--- src/rtl/pulse_monitor.sv ---
// Receive-side checker for a periodic single-cycle pulse train: measures pulse-to-pulse
// intervals against N +/- TOL, tracks lock, and counts pulses and errors.
module pulse_monitor #(
  parameter int N        = 10,
  parameter int TOL      = 0,
  parameter int LOCK_CNT = 4,
  parameter int W        = 8
) (
  input  logic         clk,
  input  logic         rst,
  input  logic         pulse_in,
  output logic [W-1:0] interval,
  output logic [W-1:0] pulse_count,
  output logic [W-1:0] err_count,
  output logic         locked,
  output logic         err,
  output logic         timeout
);

  typedef enum logic [1:0] {IDLE, ACQUIRE, LOCKED} state_t;

  localparam logic [W-1:0] LO      = W'(N - TOL);
  localparam logic [W-1:0] HI      = W'(N + TOL);
  localparam logic [W-1:0] MAX     = '1;
  localparam logic [3:0]   RUN_TOP = 4'(LOCK_CNT - 1);

  state_t         state;
  logic [W-1:0]   cnt;
  logic [3:0]     good_run;

  function automatic logic [W-1:0] sat_inc(input logic [W-1:0] v);
    return (v == MAX) ? v : v + W'(1);
  endfunction

  function automatic logic in_range(input logic [W-1:0] v);
    return (v >= LO) && (v <= HI);
  endfunction

  always_ff @(posedge clk) begin
    if (rst) begin
      state       <= IDLE;
      cnt         <= '0;
      good_run    <= '0;
      interval    <= '0;
      pulse_count <= '0;
      err_count   <= '0;
      locked      <= 1'b0;
      err         <= 1'b0;
      timeout     <= 1'b0;
    end else begin
      err     <= 1'b0;
      timeout <= 1'b0;
      cnt     <= pulse_in ? W'(1) : sat_inc(cnt);
      if (pulse_in)
        pulse_count <= pulse_count + W'(1);

      case (state)
        IDLE: begin
          // First pulse only starts the measurement; nothing to compare against yet.
          if (pulse_in)
            state <= ACQUIRE;
        end
        default: begin
          if (pulse_in) begin
            interval <= cnt;
            if (in_range(cnt)) begin
              if (state == ACQUIRE) begin
                if (good_run == RUN_TOP) begin
                  state    <= LOCKED;
                  locked   <= 1'b1;
                  good_run <= '0;
                end else begin
                  good_run <= good_run + 4'd1;
                end
              end
            end else begin
              err       <= 1'b1;
              err_count <= sat_inc(err_count);
              good_run  <= '0;
              state     <= ACQUIRE;
              locked    <= 1'b0;
            end
          end else if (cnt == HI) begin
            // Pulse overdue: drop back so the next pulse is treated as a fresh first pulse.
            err       <= 1'b1;
            timeout   <= 1'b1;
            err_count <= sat_inc(err_count);
            good_run  <= '0;
            state     <= IDLE;
            locked    <= 1'b0;
          end
        end
      endcase
    end
  end

endmodule
--- config.mk ---
export PLATFORM = ihp-sg13g2
export DESIGN_NAME = pulse_monitor
export DESIGN_NICKNAME = d
export VERILOG_FILES = /design/src/rtl/pulse_monitor.sv
export SDC_FILE = /design/constraint.sdc
export NUM_CORES = 1
export LEC_CHECK = 0
export BUFFER_PORTS_ARGS = -buffer_cell sg13g2_buf_4
export CAP_MARGIN = 20
export CORE_MARGIN = 25
export CORE_UTILIZATION = 50
export DETAILED_ROUTE_END_ITERATION = 6
export PLACE_DENSITY = 0.73
export SYNTH_ARGS = -nofsm -noshare
export SYNTH_HDL_FRONTEND = slang
export SYNTH_SLANG_ARGS = --single-unit
--- constraint.sdc ---
create_clock -name clk -period 2.4 [get_ports clk]
set_clock_uncertainty 0.1 [all_clocks]
set_input_delay 0.72 -clock clk [delete_from_list [all_inputs] [get_ports clk]]
set_output_delay 0.72 -clock clk [all_outputs]
set_load 0.1 [all_outputs]
==> summary.txt <==
Route
  • WL/cell: around 20 µm
  • Initial DRT Pass Iterations: 4
  • Routed Antenna Nets: 0
  • Vias per cell: 5.35
  • Post-route DRC: 0
  • Vias: 1,647
  • Drt total wl: 6040 µm
  • 1st-iter DRT viols: 106

Placement
  • Port-buffer cells: 29
  • Dpl cell area: 4430 µm²
  • GPL Wtd Cong: about 0.47
  • Hpwl dp: between 4000 and 5000 µm
  • Placed Cells: 292

Final layout
  • Area Growth Syn to Fin: 24.0%
  • Final design area excluding fillers: approximately 4600 µm²
  • Post-Layout Cell Count: around 310
  • Fraction of layout cells with a size suffix above 1: 13.6%
  • Nets: about 310
  • Antenna Cells: 0
  • Layout fillers: 369

Synthesis
  • Synth cell types: 30
  • Seq/Total Area, Yosys: 54.2%
  • Gate Count Post-Synth: 221
  • Mean Syn Cell Area: roughly 17 µm²
  • Synth Cell Area: about 3700 µm²
  • Yosys reg bits: 41
  • Ys Warns: 1

Job
  • Max-Cap Viols: 0

Clocking
  • Post-CTS Hold Fix Bufs: 0
  • Clock root cell: buf_4
  • Post-CTS setup repair buffer count: 0
  • CTS clk-pin slew, worst paths: 0.04 ns
  • CTS sink cnt: 41
  • Cts bufs inserted: 9
  • Resize count post-CTS: 0
  • CTS tree: built
  • CTS max path bufs: 2
  • Worst-Skew Late Latency: 0.22 ns
  • # H-tree levels: 3

STA
  • Final Critical Period: 1.58 ns
  • Relative slew slack: between 80% and 90%
  • Max-slew violations: 0
  • Period utilization: between 60 and 70%
  • Setup TNS: 0 ns
  • Tightest Pin Transition: 0.281 ns
  • Setup violations, final: 0
  • Hold Vio Cnt, Final: 0
  • RSZ-0062 raised after global routing: false
  • Max-fanout violation count: 0
  • Max Clock Freq: 632 MHz

Global routing
  • GRT overflow: 0
  • Metal2 usage: 12.1%
  • First-pass GRT wire length: roughly 9900 µm
  • Vias in the first global route: 1,684
  • Metal4 GRT Util: 0%
  • Initial antenna violation count: 0
  • Largest net degree at the start of global routing: 9
  • Metal3 Use GR: 7.67%
  • Tot GR Track Use: 4.82%
  • Top Usage Layer GRT: Metal2

Power and ir drop
  • Int Pwr: approximately 1.1 mW
  • Leak: ~180 nW
  • Clock Power Share: 22.8%
  • Psw: 0.215 mW
  • Logic pwr share: between 5 and 6%
  • Reg power frac: 71.5%
  • VDD IR-drop max: 2.45 mV
  • Power density over the cells: approximately 290 nW/µm²
  • Switching share of total power: 16.3%

Worst setup path
  • Worst Path Required: 2.39 ns
  • CP Capture Type: flop
  • CP Launch Type: flop
  • Critical Path Max Stage Delay: approximately 0.27 ns
  • Reg2Reg Setup Slack: 0.82 ns
  • Worst-path maximum fanout: 8
  • Cell Chain, Critical Path: or2_1 -> nor4_2 -> buf_1 -> mux2_1 -> or3_1 -> a21oi_1
  • Worst Path Arrival: approximately 1.6 ns
  • Slowest-stage cell, CP: nor4_2
  • CP Class: reg -> reg

Floorplanning
  • Total Die Area: 18,500 µm²
  • Tapcells: 0
  • Die span in y: between 100 and 150 µm
  • Initial Util: between 50% and 60%
  • Rows: 22
  • Num ports: 30
  • DIE WIDTH: roughly 140 µm
  • Core area: between 7000 and 8000 µm²

Status
  • Outcome: completed

Hold path
  • Worst hold path class: reg -> reg
final timing paths:
path              cells past startpoint          end         from
setup reg to reg                      6  good_run[1]       cnt[5]
hold / removal                        2  interval[3]  interval[3]
hold reg to reg                       2  interval[3]  interval[3]
setup / recovery                      6  good_run[1]       cnt[5]
through the flow:
step	util, %	setup WS, ns	power [mW]	hold slack (ns)
after floorplan	-	0.709	1.01	0.186
after global placement	62.3	0.664	1.03	0.193
after detailed placement	62.3	0.628	1.03	0.196
after CTS	64.7	0.809	1.33	0.208
after global routing	64.7	0.694	1.36	0.232
final	64.7	0.817	1.32	0.203
power groups by stage:
stage / Combinational (mW) / Clock (mW) / Sequential [mW]
6_report: 0.0747 / 0.300 / 0.940
5_1_grt: 0.0818 / 0.340 / 0.940
4_1_cts: 0.0743 / 0.312 / 0.940
3_5_place_dp: 0.0741 / 0 / 0.952
3_3_place_gp: 0.0736 / 0 / 0.952
2_1_floorplan: 0.0348 / 0 / 0.971
layer usage:
metal	wire length, µm	vias up
Metal2	3220	726
Metal4	70	0
Metal3	2740	15
Metal5	0	-
Metal1	-	906
kinds of logic (layout without fill, tap and decap cells):
logic type / count (synthesis) / count (layout) / share of synthesized area, %
and+or+nand+nor: 109 / 109 / 25.7
DFF: 41 / 41 / 54.2
AOI/OAI and AO/OA: 32 / 32 / 8.32
buffers and inverters: 19 / 66 / 3.38
xor gates and xnor gates: 12 / 12 / 4.70
muxes: 7 / 7 / 3.48
other: 1 / 41 / 0.196
cells in the mapped netlist (all sizes together):
master / instances / area share, %
nand4: 7 / 2.1
and4: 4 / 1.6
a21o: 3 / 1.0
a22oi: 1 / 0.29
tiehi: 1 / 0.20
o21ai: 6 / 1.5
xor2: 7 / 2.7
mux2: 7 / 3.5
inv: 10 / 1.5
nand3: 8 / 2.0
dfrbpq: 41 / 54
buf: 9 / 1.9
nand2b: 3 / 0.73
and2: 6 / 1.5
a21oi: 21 / 5.1
or3: 2 / 0.69
nand2: 32 / 6.4
nor2: 26 / 5.2
nor2b: 5 / 1.2
nor3: 7 / 1.7
a221oi: 1 / 0.39
or2: 5 / 1.2
nor4: 3 / 1.2
and3: 1 / 0.34
xnor2: 5 / 2.0
state kept, by name (all words and copies together) (netlist names):
| name | flops |
|---|---|
| cnt | 8 |
| err | 1 |
| err_count | 8 |
| good_run | 4 |
| interval | 8 |
| locked | 1 |
| pulse_count | 8 |
| state | 2 |
| timeout | 1 |
critical path: cells and delay by family (launching register included):
kind | cells | cell delay (ns)
mux | 1 | 0.23
flops | 1 | 0.24
compound gates | 1 | 0.09
buf+inv | 1 | 0.23
simple gates | 3 | 0.58
cells in the final DEF (no fill, tap or decap):
cell type and count:
nor2_1 25, nor2_2 1, and2_1 6, a22oi_1 1
mux2_1 6, and4_1 4, inv_1 17, or3_1 2
nand2_1 31, a21oi_1 21, or2_1 5, dfrbpq_1 41
xor2_1 7, nand2_2 1, o21ai_1 6, nand3_1 8
a221oi_1 1, nor4_1 2, nor2b_1 5, a21o_1 3
xnor2_1 5, tiehi 41, nor3_1 7, buf_1 11
and3_1 1, nand4_1 7, nor4_2 1, nand2b_1 3
mux2_2 1, buf_4 38
layout make-up:
class	count	area, µm²	share of cell area, %
Timing Repair Buffer	40	501	10.9
Multi-Input combinational cell	160	1560	34.0
Sequential cell	41	2010	43.7
Clock inverter	7	38.1	0.829
Clock buffer	9	131	2.84
Tie cell	41	298	6.48
Inverter	10	54.4	1.18
Note: power is estimated with default switching activity, not from simulation.
